File: src/rtl/uart_rx_pkg.sv
// Shared definitions for the UART receive path.
// Holds the receiver state encoding, the default bit period for a
// 50 MHz clock at 9600 baud, and a helper that derives the mid-bit
// sample point from a bit period.
package uart_rx_pkg;

  // 50 MHz / 9600 baud
  localparam int unsigned DEFAULT_CLKS_PER_BIT = 5208;

  typedef enum logic [2:0] {
    ST_IDLE,
    ST_START,
    ST_DATA,
    ST_STOP,
    ST_BREAK
  } uart_state_e;

  // Mid-bit offset measured from the first clock of a bit.
  function automatic int unsigned half_count(input int unsigned clks_per_bit);
    return (clks_per_bit - 1) / 2;
  endfunction

endpackage

File: src/rtl/uart_rx_sync_2ff.sv
// Two-flop synchroniser for a single asynchronous input.
// Ports:
//   clk   in  1  sampling clock
//   rst   in  1  asynchronous active-low reset
//   d     in  1  asynchronous input
//   q     out 1  synchronised output (two clocks of latency)
// Both flops reset to RESET_VAL so the output shows a sensible idle value
// immediately after reset.
module uart_rx_sync_2ff #(
  parameter logic RESET_VAL = 1'b1
) (
  input  logic clk,
  input  logic rst,
  input  logic d,
  output logic q
);

  logic meta_q, meta_d;
  logic sync_q, sync_d;

  always_comb begin
    meta_d = d;
    sync_d = meta_q;
  end

  always_ff @(posedge clk or negedge rst) begin
    if (!rst) begin
      meta_q <= RESET_VAL;
      sync_q <= RESET_VAL;
    end else begin
      meta_q <= meta_d;
      sync_q <= sync_d;
    end
  end

  assign q = sync_q;

endmodule

File: src/rtl/uart_rx.sv
// 8N1 asynchronous serial receiver, LSB first, mid-bit sampling.
// Ports:
//   clk        in  1  system clock, rising edge
//   rst        in  1  asynchronous active-low reset
//   rx         in  1  serial line, idle high, asynchronous to clk
//   rx_data    out 8  last correctly framed byte, held until the next one
//   rx_valid   out 1  one-cycle pulse when rx_data has just been updated
//   frame_err  out 1  one-cycle pulse when the stop bit sampled low
//   rx_busy    out 1  high whenever the receiver is not idle
module uart_rx
  import uart_rx_pkg::*;
#(
  parameter int unsigned CLKS_PER_BIT = DEFAULT_CLKS_PER_BIT
) (
  input  logic       clk,
  input  logic       rst,
  input  logic       rx,
  output logic [7:0] rx_data,
  output logic       rx_valid,
  output logic       frame_err,
  output logic       rx_busy
);

  localparam int unsigned CNT_W = $clog2(CLKS_PER_BIT);
  localparam logic [CNT_W-1:0] HALF_CNT = CNT_W'(half_count(CLKS_PER_BIT));
  localparam logic [CNT_W-1:0] LAST_CNT = CNT_W'(CLKS_PER_BIT - 1);

  logic rx_s;

  uart_rx_sync_2ff #(
    .RESET_VAL(1'b1)
  ) u_sync (
    .clk(clk),
    .rst(rst),
    .d  (rx),
    .q  (rx_s)
  );

  uart_state_e      state_q, state_d;
  logic [CNT_W-1:0] cnt_q, cnt_d;
  logic [2:0]       bit_idx_q, bit_idx_d;
  logic [7:0]       shift_q, shift_d;
  logic [7:0]       rx_data_q, rx_data_d;
  logic             rx_valid_q, rx_valid_d;
  logic             frame_err_q, frame_err_d;

  // The timer restarts on every state change and on every completed data
  // bit, so each bit is measured from its own first clock. The stop bit is
  // judged at its midpoint and the FSM returns to IDLE straight away, which
  // leaves half a bit of margin to catch an immediately following start bit.
  // A low stop bit parks the FSM in BREAK until the line goes high again, so
  // a held-low line is not mistaken for a stream of start bits.
  always_comb begin
    state_d     = state_q;
    cnt_d       = cnt_q + CNT_W'(1);
    bit_idx_d   = bit_idx_q;
    shift_d     = shift_q;
    rx_data_d   = rx_data_q;
    rx_valid_d  = 1'b0;
    frame_err_d = 1'b0;

    case (state_q)
      ST_IDLE: begin
        cnt_d = '0;
        if (!rx_s) state_d = ST_START;
      end
      ST_START: begin
        if (cnt_q == HALF_CNT) begin
          cnt_d = '0;
          if (!rx_s) begin
            state_d   = ST_DATA;
            bit_idx_d = 3'd0;
          end else begin
            state_d = ST_IDLE;
          end
        end
      end
      ST_DATA: begin
        if (cnt_q == LAST_CNT) begin
          cnt_d            = '0;
          shift_d[bit_idx_q] = rx_s;
          if (bit_idx_q == 3'd7) state_d = ST_STOP;
          else bit_idx_d = bit_idx_q + 3'd1;
        end
      end
      ST_STOP: begin
        if (cnt_q == LAST_CNT) begin
          cnt_d = '0;
          if (rx_s) begin
            rx_data_d  = shift_q;
            rx_valid_d = 1'b1;
            state_d    = ST_IDLE;
          end else begin
            frame_err_d = 1'b1;
            state_d     = ST_BREAK;
          end
        end
      end
      ST_BREAK: begin
        cnt_d = '0;
        if (rx_s) state_d = ST_IDLE;
      end
      default: begin
        cnt_d   = '0;
        state_d = ST_IDLE;
      end
    endcase
  end

  always_ff @(posedge clk or negedge rst) begin
    if (!rst) begin
      state_q     <= ST_IDLE;
      cnt_q       <= '0;
      bit_idx_q   <= 3'd0;
      shift_q     <= 8'h00;
      rx_data_q   <= 8'h00;
      rx_valid_q  <= 1'b0;
      frame_err_q <= 1'b0;
    end else begin
      state_q     <= state_d;
      cnt_q       <= cnt_d;
      bit_idx_q   <= bit_idx_d;
      shift_q     <= shift_d;
      rx_data_q   <= rx_data_d;
      rx_valid_q  <= rx_valid_d;
      frame_err_q <= frame_err_d;
    end
  end

  assign rx_data   = rx_data_q;
  assign rx_valid  = rx_valid_q;
  assign frame_err = frame_err_q;
  assign rx_busy   = (state_q != ST_IDLE);

endmodule

File: config.mk
export PLATFORM = asap7
export DESIGN_NAME = uart_rx
export DESIGN_NICKNAME = d
export VERILOG_FILES = /design/src/rtl/uart_rx_pkg.sv /design/src/rtl/uart_rx_sync_2ff.sv /design/src/rtl/uart_rx.sv
export SDC_FILE = /design/constraint.sdc
export NUM_CORES = 1
export LEC_CHECK = 0
export BUFFER_PORTS_ARGS = -buffer_cell BUFx2_ASAP7_75t_R
export CORE_UTILIZATION = 37
export CORNER = BC
export CTS_CLUSTER_DIAMETER = 50
export DETAILED_ROUTE_END_ITERATION = 8
export GPL_TIMING_DRIVEN = 0
export PLACE_DENSITY = 0.67
export SYNTH_ARGS = -nofsm -noshare
export SYNTH_HDL_FRONTEND = slang
export SYNTH_SLANG_ARGS = --single-unit
File: constraint.sdc
# times in ps, capacitances in fF
create_clock -name clk -period 280 [get_ports clk]
set_input_delay 42 -clock clk [delete_from_list [all_inputs] [get_ports clk]]
set_output_delay 42 -clock clk [all_outputs]
set_load 5 [all_outputs]
; ---- After elaboration in Yosys (flattened, before gate mapping)
; Index checks and enable logic that the tools add are counted.
[word_totals]
register_bits = 39
in_bits = 3
output_inout_bits = 11
elab_cells = 63
[op_classes]
add_sub_neg = 2
magnitude_cmp = 2
n_eq_ne = 15
mux = 26
n_reduce_logical = 9
[ops]
columns = operator, n
row1 = $mux W3, 11
row2 = $mux W13, 2
row3 = $pmux W13 S2, 1
row4 = $pmux W3 S5, 1
row5 = $ne A2 B2 Y1 const B, 7
row6 = $add A13 B1 Y13 const B, 1
row7 = $eq A13 B12 Y1 const B, 1
row8 = $eq A13 B13 Y1 const B, 1
row9 = $bwmux W8, 1
row10 = $mux W1, 7
row11 = $eq A3 B2 Y1 const B, 2
row12 = $eq A3 B3 Y1 const B, 2
row13 = $pmux W3 S2, 1
row14 = $reduce_and A6 Y1, 1
row15 = $reduce_and A5 Y1, 1
row16 = $lt A3 B4 Y1 const B, 1
row17 = $add A3 B1 Y3 const B, 1
row18 = $demux W1 S3, 1
row19 = $eq A3 B1 Y1 const B, 1
row20 = $ge A3 B1 Y1 const B, 1
row21 = $logic_not A3 Y1, 1
row22 = $reduce_and A3 Y1, 1
row23 = $reduce_bool A3 Y1, 1
row24 = $mux W2, 1
row25 = other kinds (5), 5

; ---- Longest topological paths before layout
; Gate-level depths: netlist of run 1.
[depth]
word_depth = 5
depth_mapped = 7
depth_no_buf = 5

; ---- Cells and area by module
; Synthesis of run 1 repeated with hierarchy kept, for this count alone.
[unflattened]
cells_unflattened = 204
hier_area_um2 = 30.020
[modules_own_cells]
columns = mod, instances, cells_per_inst, area_each_um2, seq_area_each_um2
row1 = uart_rx, 1, 199, 29.073, 14.026
row2 = uart_rx_sync_2ff, 1, 5, 0.948, 0.758

; ---- Worst setup path after synthesis of run 1
; OpenSTA, ideal clock, no wires.
[synth_path]
kind = register -> register
startpoint = register cnt_q[0]
endpoint = register rx_data_q[0], in the netlist rx_data[0]
setup_time_ps = 14.7
arrival_ps = 209.4
required_time_ps = 265.3
setup_slack_ps = 55.9
stages_incl_launch_ff = 7
path_buffers = 2
synth_period_minus_slack_ps = 224.1
path_cell_list = DFFASRHQNx1 OR3x1 OR5x1 BUFx3 NOR3x1 BUFx3 OA21x2
[synth_between]
elab_chain_cells = 2
[synth_rtl]
columns = element, line
row1 = from (decl), uart_rx.sv:40  ; logic [CNT_W-1:0] cnt_q, cnt_d;
row2 = from (signal assigned), uart_rx.sv:121  ; cnt_q <= cnt_d;
row3 = $eq A13 B13 Y1, uart_rx.sv:87  ; if (cnt_q == LAST_CNT) begin
row4 = $reduce_and A3 Y1 (no line), -
row5 = to (signal assigned), uart_rx.sv:124  ; rx_data_q <= rx_data_d;
row6 = to (decl), uart_rx.sv:43  ; logic [7:0] rx_data_q, rx_data_d;
; No other way between the ends.
; A chain may end at the register's enable or synchronous reset.

; ---- Worst setup path after layout of run 1
[layout_path]
startpoint = register cnt_q[0]
endpoint = register rx_data_q[3], in the netlist rx_data[3]
; The elaborated chain is that of the path after synthesis.

==> flow_summary.ini, run 1 <==
[outcome]
status = finished, final reports clean

[setup_path]
cp-start-kind = flip-flop
cp.arrival_ps = 271
path_max_fanout = 10
rrSetupSlack_ps = 37
cp.required_ps = 308
worstSetupEndpoint = rx_data[3]$_DFFE_PN0P_
end_kind = flip-flop
cp-startpoint = cnt_q[0]$_DFF_PN0_
crit_chain = OR3x1 -> OR5x1 -> BUFx3 -> NOR3x1 -> BUFx3 -> OA21x2
worst_path_largest_cell_delay_ps = 60
crit_top_cell = BUFx3
worstReg2RegEnd = rx_data[3]$_DFFE_PN0P_
cpMaxStageDelayCell = DFFASRHQNx1
rr_startpoint = cnt_q[0]$_DFF_PN0_
timing_worst_setup_path_type = reg2reg
ff2ff_path_depth = 6

[drt]
drtAntennaViolNets = 0
m4_wirelength_um = 19
wl_m3_um = 223
drc = 0
viasPerCell = 5.73
m2Wirelength_um = 188
avgRoutedWirePerCell_um = 1.38
drt_iter0_markers = 74
dr.pass1.iters = 3
wirelength_um = 442
num_vias = 1833

[place]
place.gp.congestion = 0.506
io_buffers = 13
dp_hpwl_um = 316
placed_area_um2 = 34.0
place_ws_ps = 39.7

[floorplan]
io_pins = 14
rows = 32
dieArea_um2 = 119
fp.dieW_um = 10.9
core_um2 = 76.5
initial_core_util_pct = 38.6
die_y_um = 10.9

[clock_tree]
cts_htree_levels = 2
clock_path_buffers = 2
numCtsBuffers = 5
cts_root_buffer = BUFx2
clk_pin_slew_worst_paths_ps = 26
cts_resized = 0
clkLatencyLatePin_ps = 39
cts_tree = done
cts.sinks = 39

[logic_synthesis]
synth_area_um2 = 29.5
ys_types = 26
synth-seq-cells = 39
ys_seq_area_share_pct = 50.1
avgSynthCellArea_um2 = 0.151
netlist_instances = 196
ys_warn_count = 1

[global_route]
grt_pass1_wl_um = 767
grt_usage_pct = 4.82
grt_max_degree = 40
grt_pass1_vias = 1756
grt-ovfl-total = 0

[layout]
drive_gt1_share_pct = 29.7
final_area_um2 = 34.9
syn2layout_area_growth_pct = 18.3
nets = 258
n_antenna_cell = 0

[sta]
finalCritPeriodShare_pct = 86.8
slew_violations = 0
rsz0062_at_grt = no
maxSlewHeadroom_pct = 59.7
finalSetupViolCount = 0
finalHoldViolations = 0
max_freq_mhz = 4110
fin_crit_ps = 243
finalClockSkew_ps = 2.99
finalSetupTns_ps = 0
worstMarginPinSlew_ps = 129
setup_slack_ps = 37.0

[pwr]
clockPowerShare_pct = 50.8
vdd_drop_max_uv = 2300
p_sw_share_pct = 30.3
power.leakage_nw = 18.0
p_sw_uw = 81.8
internal_power_uw = 188
pwr-share-comb_pct = 4.4
power_density_nw_per_um2 = 7740
p_seq_share_pct = 44.8

[job]
cap_violations = 0

[worst_hold_path]
min_delay_path_depth = 2
hp-class = in2reg
[timing repair]
action / in CTS / in global routing
hold buffers: 1 / 0
endpoints found under the hold margin: 1 / 0
setup buffers: 0 / 0
[cells in the final DEF, fill, tap and decap left out, types with 10 or more instances in the layout]
master	instances
NAND2x1	23
BUFx2	23
OR3x1	11
TIEHIx1	39
OR2x2	10
OR4x1	13
INVx1	21
AND2x2	11
OA21x2	12
DFFASRHQNx1	39
OAI21x1	10
[critical path, delay by kind of cell, from the launching register on]
kind                   cells  cell delay [ps]
AND/OR/NAND/NOR            3              101
flip-flops                 1               60
buffers and inverters      2               48
AO/OA/AOI/OAI              1               19
[final cells by class]
type                            instances  area, um2
Fill cell                             394       41.6
Sequential cell                        39       14.8
Multi-Input combinational cell        127       12.9
Tap cell                               64       1.87
Tie cell                               39       1.71
Timing Repair Buffer                   14       1.02
Inverter                               21      0.919
Buffer                                  8      0.816
Clock buffer                            7      0.773
Clock inverter                          1     0.0729
[metrics by stage]
| step | instances | hold WS, ps | power, mW | utilization (%) |
|---|---|---|---|---|
| after floorplan | 234 | 16.2 | 0.132 | - |
| after global placement | 311 | 30.9 | 0.137 | 44.4 |
| after detailed placement | 311 | 31.3 | 0.137 | 44.4 |
| after CTS | 320 | 10.5 | 0.272 | 45.6 |
| after global routing | 320 | 9.18 | 0.278 | 45.6 |
| final | 320 | 11.4 | 0.270 | 45.6 |
[cells by family after synthesis]
kind of cell	Yosys count	share of synthesized area [%]
AOI/OAI and AO/OA	32	12.0
other	1	0.148
buffers and inverters	29	5.88
and+or+nand+nor	91	29.7
xor gates and xnor gates	4	2.17
DFF	39	50.1
[power groups by stage]
stage | Clock, mW | Combinational [mW] | Sequential (mW)
6_report | 0.137 | 0.0118 | 0.121
5_1_grt | 0.144 | 0.0129 | 0.121
4_1_cts | 0.139 | 0.0118 | 0.121
3_5_place_dp | 0 | 0.0115 | 0.125
3_3_place_gp | 0 | 0.0114 | 0.125
2_1_floorplan | 0 | 0.00648 | 0.125
[worst min-delay path by stage]
stage / from / end
6_report: rx / u_sync.meta_q$_DFF_PN1_
5_1_grt: rx / u_sync.meta_q$_DFF_PN1_
4_1_cts: rx / u_sync.meta_q$_DFF_PN1_
3_5_place_dp: u_sync.meta_q$_DFF_PN1_ / u_sync.q$_DFF_PN1_
3_3_place_gp: u_sync.meta_q$_DFF_PN1_ / u_sync.q$_DFF_PN1_
2_1_floorplan: rst / u_sync.meta_q$_DFF_PN1_
[routing by layer]
| metal | track usage (%) | share of wire [%] | vias up |
|---|---|---|---|
| M2 | 10.7 | 43 | 1031 |
| M7 | 0 | 0 | - |
| M5 | 1.52 | 2.5 | 0 |
| M1 | - | - | 734 |
| M3 | 9.81 | 50 | 58 |
| M6 | 0 | 0 | 0 |
| M4 | 1.50 | 4.3 | 10 |
[synth_stat cells]
cell type | number | area share (%)
BUFx3 | 3 | 0.89
NAND2x1 | 23 | 6.8
AOI21x1 | 1 | 0.40
XOR2x2 | 4 | 2.2
BUFx12f | 1 | 0.89
AOI22x1 | 3 | 1.5
OR2x6 | 1 | 0.59
AND2x4 | 3 | 1.5
AO32x1 | 1 | 0.40
AND3x2 | 4 | 1.4
AO21x1 | 4 | 1.2
OR4x1 | 13 | 4.5
TIEHIx1 | 1 | 0.15
DFFASRHQNx1 | 39 | 50
NOR3x1 | 3 | 1.6
NOR2x1 | 2 | 0.59
AND3x1 | 7 | 2.1
OA211x2 | 1 | 0.40
OAI21x1 | 10 | 4.0
OR3x1 | 11 | 3.3
OR5x1 | 3 | 1.2
AND2x2 | 11 | 3.3
BUFx2 | 4 | 0.99
OA21x2 | 12 | 4.2
OR2x2 | 10 | 3.0
INVx1 | 21 | 3.1
[state kept, by name, indices dropped and copies added, names as in the netlist]
signal	flops
bit_idx_q	3
cnt_q	13
frame_err	1
rx_data	8
rx_valid	1
shift_q	8
state_q	3
u_sync.meta_q	1
u_sync.q	1
Note: power is estimated with default switching activity, not from simulation.
==> inputs of run 2 (changes only) <==
--- a/config.mk
+++ b/config.mk
@@ -5,13 +5,15 @@
 export SDC_FILE = /design/constraint.sdc
 export NUM_CORES = 1
 export LEC_CHECK = 0
-export BUFFER_PORTS_ARGS = -buffer_cell BUFx2_ASAP7_75t_R
+export ABC_AREA = 1
 export CORE_UTILIZATION = 37
 export CORNER = BC
 export CTS_CLUSTER_DIAMETER = 50
 export DETAILED_ROUTE_END_ITERATION = 8
+export DONT_BUFFER_PORTS = 1
 export GPL_TIMING_DRIVEN = 0
-export PLACE_DENSITY = 0.67
+export PLACE_DENSITY = 0.66
+export SLEW_MARGIN = 5
 export SYNTH_ARGS = -nofsm -noshare
 export SYNTH_HDL_FRONTEND = slang
 export SYNTH_SLANG_ARGS = --single-unit
==> run 2 against run 1 <==
Compared with the run above:
- synthesized cell count grew 34%
- power fell by 2.6%
- clock skew increased by 0.36 ps
- wire length is 15% higher
- die area is 18% higher
- critical path depth is 2 higher
- sequential share of layout area fell by 6.2 points
- design area rose by 17%
- setup slack better by 27 ps
- worst hold slack worse by 1.9 ps
- critical endpoint is now rx_data[1]$_DFFE_PN0P_
==> flow_summary.ini, run 2 <==
[pwr]
p_seq_share_pct = 45.9
p_total_uw = 263
internal_power_uw = 175
power.leakage_nw = 19.9
clockPowerShare_pct = 49.2
power_density_nw_per_um2 = 6430
p_sw_uw = 87.7
vdd_drop_max_uv = 1860
p_sw_share_pct = 33.4
pwr-share-comb_pct = 4.9

[floorplan]
fp.dieW_um = 11.9
initial_core_util_pct = 37.9
rows = 36
die_y_um = 11.9
io_pins = 14
dieArea_um2 = 141
core_um2 = 95.5

[worst_hold_path]
hp-class = in2reg
worstHoldStart = rx

[layout]
multi_input_area_um2 = 17.9
final_cell_mix = 51 x INVx1, 39 x DFFASRHQNx1, 39 x TIEHIx1, 35 x NOR2x1, 29 x NAND2x1
mostFrequentLayoutCell = INVx1
nets = 314
final_util_pct = 42.8
largest_reg_flops = 13
top_register = cnt_q
drive_gt1_share_pct = 16.7
final_area_um2 = 40.9
n_antenna_cell = 0
final-seq-area_um2 = 14.8
stdcell_count = 384
syn2layout_area_growth_pct = 13.1
fillers = 495

[setup_path]
cp.required_ps = 309
ff2ff_path_depth = 8
cp-startpoint = cnt_q[0]$_DFF_PN0_
rrSetupSlack_ps = 64
timing_worst_setup_path_type = reg2reg
worstSetupEndpoint = rx_data[1]$_DFFE_PN0P_
path_max_fanout = 10
end_kind = flip-flop
cp-start-kind = flip-flop
rr_startpoint = cnt_q[0]$_DFF_PN0_
worstReg2RegEnd = rx_data[1]$_DFFE_PN0P_
cp.arrival_ps = 245

[place]
placed_area_um2 = 39.9
io_buffers = 0
place_inst = 373
place_ws_ps = 68.8
place.gp.congestion = 0.562
dp_hpwl_um = 393

[logic_synthesis]
ys_seq_area_share_pct = 40.9
netlist_top_cells_count = 51 x INVx1, 39 x DFFASRHQNx1, 35 x NOR2x1
synth_most_common_cell = INVx1
synth_top_area_share_pct = 40.9
async_reset_ff_share_pct = 100
synth_area_um2 = 36.2
synth-seq-cells = 39
ys_warn_count = 1
ys_types = 28
netlist.top_cell.by_area = DFFASRHQNx1
avgSynthCellArea_um2 = 0.137
yosys_most_used_dff = DFFASRHQNx1
netlist_instances = 263
ys_top_cells_by_area = DFFASRHQNx1 41%, NOR2x1 8.5%, NAND2x1 7.0%, INVx1 6.2%, NOR3x1 5.8%

[clock_tree]
cts_htree_levels = 2
numCtsBuffers = 5
clk_pin_slew_worst_paths_ps = 28
cts_root_buffer = BUFx2
cts_setup_buffers = 0
cts_tree = done
clkLatencyLatePin_ps = 40
clock_path_buffers = 2
cts_resized = 0
hold_buffers = 3
cts.sinks = 39

[sta]
hold_ws_ps = 9.43
worstMarginPinSlew_ps = 129
slew_violations = 0
finalSetupViolCount = 0
finalCritPeriodShare_pct = 77.2
rsz0062_at_grt = no
max_freq_mhz = 4630
finalSetupTns_ps = 0
finalHoldViolations = 0
maxSlewHeadroom_pct = 59.8
fin_crit_ps = 216
finalClockSkew_ps = 3.35
setup_slack_ps = 63.9

[drt]
dr.pass1.iters = 2
drt_iter0_markers = 31
viasPerCell = 5.46
drtAntennaViolNets = 0
wirelength_um = 508
avgRoutedWirePerCell_um = 1.32
wl_m3_um = 264
num_vias = 2098
m4_wirelength_um = 31
m2Wirelength_um = 205
drc = 0

[outcome]
status = finished, final reports clean

[global_route]
grt-ovfl-total = 0
grt_pass1_vias = 2053
grt_usage_pct = 4.86
grt_pass1_wl_um = 894
grt_max_degree = 40

[job]
cap_violations = 0
[run 2: cell count changes after synthesis, sizes merged, moves of 8 or more]
cell / change
NOR2: +37
OR3: -10
INV: +32
AO21: +9
OR2: -11
NOR3: +11
OR4: -13
OA21: -11
NAND3: +8
NAND2: +10
[run 2: logic make-up (layout without fill, tap and decap cells)]
group	count (synthesis)	after routing	share of synthesized area, %
AOI/OAI and AO/OA	37	37	10.8
buffers and inverters	62	73	9.44
DFF	39	39	40.9
other	1	39	0.121
and+or+nand+nor	123	123	38.3
xor gates and xnor gates	1	1	0.444
[run 2: how the worst min path moves through the flow]
| stage | endpoint | depth (start not counted) | slack, ps |
|---|---|---|---|
| floorplan | u_sync.meta_q$_DFF_PN1_ | 0 | 16 |
| global placement | rx_data[4]$_DFFE_PN0P_ | 0 | 26 |
| detailed placement | rx_data[4]$_DFFE_PN0P_ | 0 | 26 |
| CTS | u_sync.meta_q$_DFF_PN1_ | 2 | 9 |
| global route | u_sync.meta_q$_DFF_PN1_ | 2 | 8 |
| finish | u_sync.meta_q$_DFF_PN1_ | 2 | 9 |
[run 2: layer usage]
layer	vias up	part of all wire [%]	global-route usage (%)
M3	54	52	10.3
M2	1172	40	11.0
M1	861	-	-
M7	-	0	0
M5	0	1.2	0.869
M6	0	0	0
M4	11	6.1	1.47
[run 2: worst max-delay path: stages (launching register included)]
cell	delay [ps]
DFFASRHQNx1	56
NOR2x2	22
NAND2x2	17
NOR2x2	16
NAND3x2	21
NOR2x2	20
BUFx3	26
NOR2x1	9
AO21x1	12
[run 2: cell type report]
type                    count  area share, %
inverters                  53           5.74
flip-flops and latches     39           36.1
clock buffers               6           1.46
plain buffers               9           2.60
multi-input cells         161           43.8
well taps                  72           5.13
repair buffers              3          0.535
clock inverters             2          0.428
tie cells                  39           4.17
[run 2: power groups by stage]
stage | clock network, mW | registers [mW] | logic, mW
global route | 0.138 | 0.121 | 0.0140
global placement | 0 | 0.125 | 0.00767
CTS | 0.132 | 0.121 | 0.0128
detailed placement | 0 | 0.125 | 0.00771
floorplan | 0 | 0.125 | 0.00740
finish | 0.130 | 0.121 | 0.0128
==> inputs of run 3 (changes only) <==
==> constraint.sdc (replaced) <==
# times in ps, capacitances in fF
create_clock -name clk -period 220 [get_ports clk]
set_input_delay 33 -clock clk [delete_from_list [all_inputs] [get_ports clk]]
set_output_delay 33 -clock clk [all_outputs]
set_load 5 [all_outputs]
==> run 3 against run 2 <==
Compared with the run above:
- non-clock buffer count is 4 higher
- largest cell class unchanged
- combinational power up 30%
- clock power rose by 27%
- sequential power is 27% higher
- core utilization is 0.35 points higher
- via count up 0.81%
==> flow_summary.ini, run 3 (synthesis results as in run 2) <==
[floorplan]
fp.dieW_um = 11.9
initial_core_util_pct = 37.9
core_um2 = 95.5
io_pins = 14
rows = 36
dieArea_um2 = 141
die_y_um = 11.9

[layout]
top_register = cnt_q
mostFrequentLayoutCell = INVx1
final_cell_mix = 51 x INVx1, 39 x DFFASRHQNx1, 39 x TIEHIx1, 35 x NOR2x1, 29 x NAND2x1
largest_reg_flops = 13
stdcell_count = 388
final_area_um2 = 41.2
nets = 318
syn2layout_area_growth_pct = 14.1
n_antenna_cell = 0
drive_gt1_share_pct = 17.7

[place]
place.gp.congestion = 0.562
io_buffers = 0
dp_hpwl_um = 393
place_ws_ps = 8.84
place_inst = 373
placed_area_um2 = 39.9

[clock_tree]
clkLatencyLatePin_ps = 40
clk_pin_slew_worst_paths_ps = 29
cts_tree = done
clock_path_buffers = 2
cts_htree_levels = 2
cts.sinks = 39
cts_root_buffer = BUFx2
numCtsBuffers = 5

[global_route]
grt_usage_pct = 4.86
grt-ovfl-total = 0
grt_pass1_vias = 2053
grt_max_degree = 40
grt_pass1_wl_um = 894

[setup_path]
cp.required_ps = 249
end_kind = flip-flop
cp-start-kind = flip-flop
timing_worst_setup_path_type = reg2reg
cp.arrival_ps = 240
path_max_fanout = 10

[pwr]
power_density_nw_per_um2 = 8130
vdd_drop_max_uv = 2370
power.leakage_nw = 20.3

[sta]
maxSlewHeadroom_pct = 59.9
finalHoldViolations = 0
finalCritPeriodShare_pct = 96.2
slew_violations = 0
finalClockSkew_ps = 3.39
finalSetupTns_ps = 0
setup_slack_ps = 8.44
max_freq_mhz = 4730
rsz0062_at_grt = no
fin_crit_ps = 212
finalSetupViolCount = 0
worstMarginPinSlew_ps = 128

[drt]
drc = 0
dr.pass1.iters = 2
avgRoutedWirePerCell_um = 1.31
drtAntennaViolNets = 0
drt_iter0_markers = 29
wirelength_um = 509
num_vias = 2115
viasPerCell = 5.45

[job]
cap_violations = 0

[outcome]
status = finished, final reports clean

[worst_hold_path]
hp-class = in2reg
[run 3: cell types whose count changed in the layout (fill, tap and decap cells not counted)]
cell   delta
BUFx2     +1
BUFx3     +3
[run 3: power by group]
group / switching (mW) / internal (mW) / leakage (nW)
sequential: 0.000252 / 0.153 / 4.01
clock: 0.0974 / 0.0679 / 0.576
combinational: 0.0145 / 0.00213 / 15.8
[run 3: path summary, 6_finish.rpt]
kind / start / to / slack (ps) / cells past startpoint
max: cnt_q[0]$_DFF_PN0_ / rx_data[1]$_DFFE_PN0P_ / 8 / 8
min: rx / u_sync.meta_q$_DFF_PN1_ / 12 / 3
max reg2reg: cnt_q[0]$_DFF_PN0_ / rx_data[1]$_DFFE_PN0P_ / 8 / 8
min reg2reg: u_sync.meta_q$_DFF_PN1_ / u_sync.q$_DFF_PN1_ / 30 / 1
max in group asynchronous: rst / u_sync.meta_q$_DFF_PN1_ / 154 / 1
min in group asynchronous: rst / rx_data[0]$_DFFE_PN0P_ / 13 / 1
[run 3: layout make-up]
class | count | area, um2
Inverter | 53 | 2.35
Tap cell | 72 | 2.10
Clock inverter | 2 | 0.175
Fill cell | 499 | 54.3
Buffer | 9 | 1.06
Tie cell | 39 | 1.71
Multi-Input combinational cell | 161 | 17.9
Clock buffer | 6 | 0.598
Timing Repair Buffer | 7 | 0.554
Sequential cell | 39 | 14.8
[run 3: critical path, cell delays in order, from the launching register on]
cell and delay [ps]:
DFFASRHQNx1 55, NOR2x2 20, NAND2x2 16, NOR2x2 16, NAND3x2 21, NOR2x2 20, BUFx3 26, NOR2x1 9
AO21x1 12
[run 3: per-stage QoR]
step	hold slack [ps]	total power, mW	util (%)
6_report	12.1	0.336	43.2
4_1_cts	0.300	0.338	42.8
2_1_floorplan	7.21	0.168	-
3_3_place_gp	17.1	0.169	41.8
5_1_grt	11.2	0.348	43.2
3_5_place_dp	17.0	0.169	41.8
[run 3: layer usage]
layer  vias up  track usage, %  wire (um)
M7           -               0          0
M6           0               0          0
M5           0           0.869          7
M4          12            1.47         30
M3          55            10.3        264
M2        1179            11.0        207
M1         869               -          -
[run 3: what timing repair did]
action                     in CTS  in global routing
setup buffers                   0                  3
hold buffers                    3                  1
gates resized for setup         0                  0
setup endpoints to repair       0                  4
hold endpoints to repair       40                  1
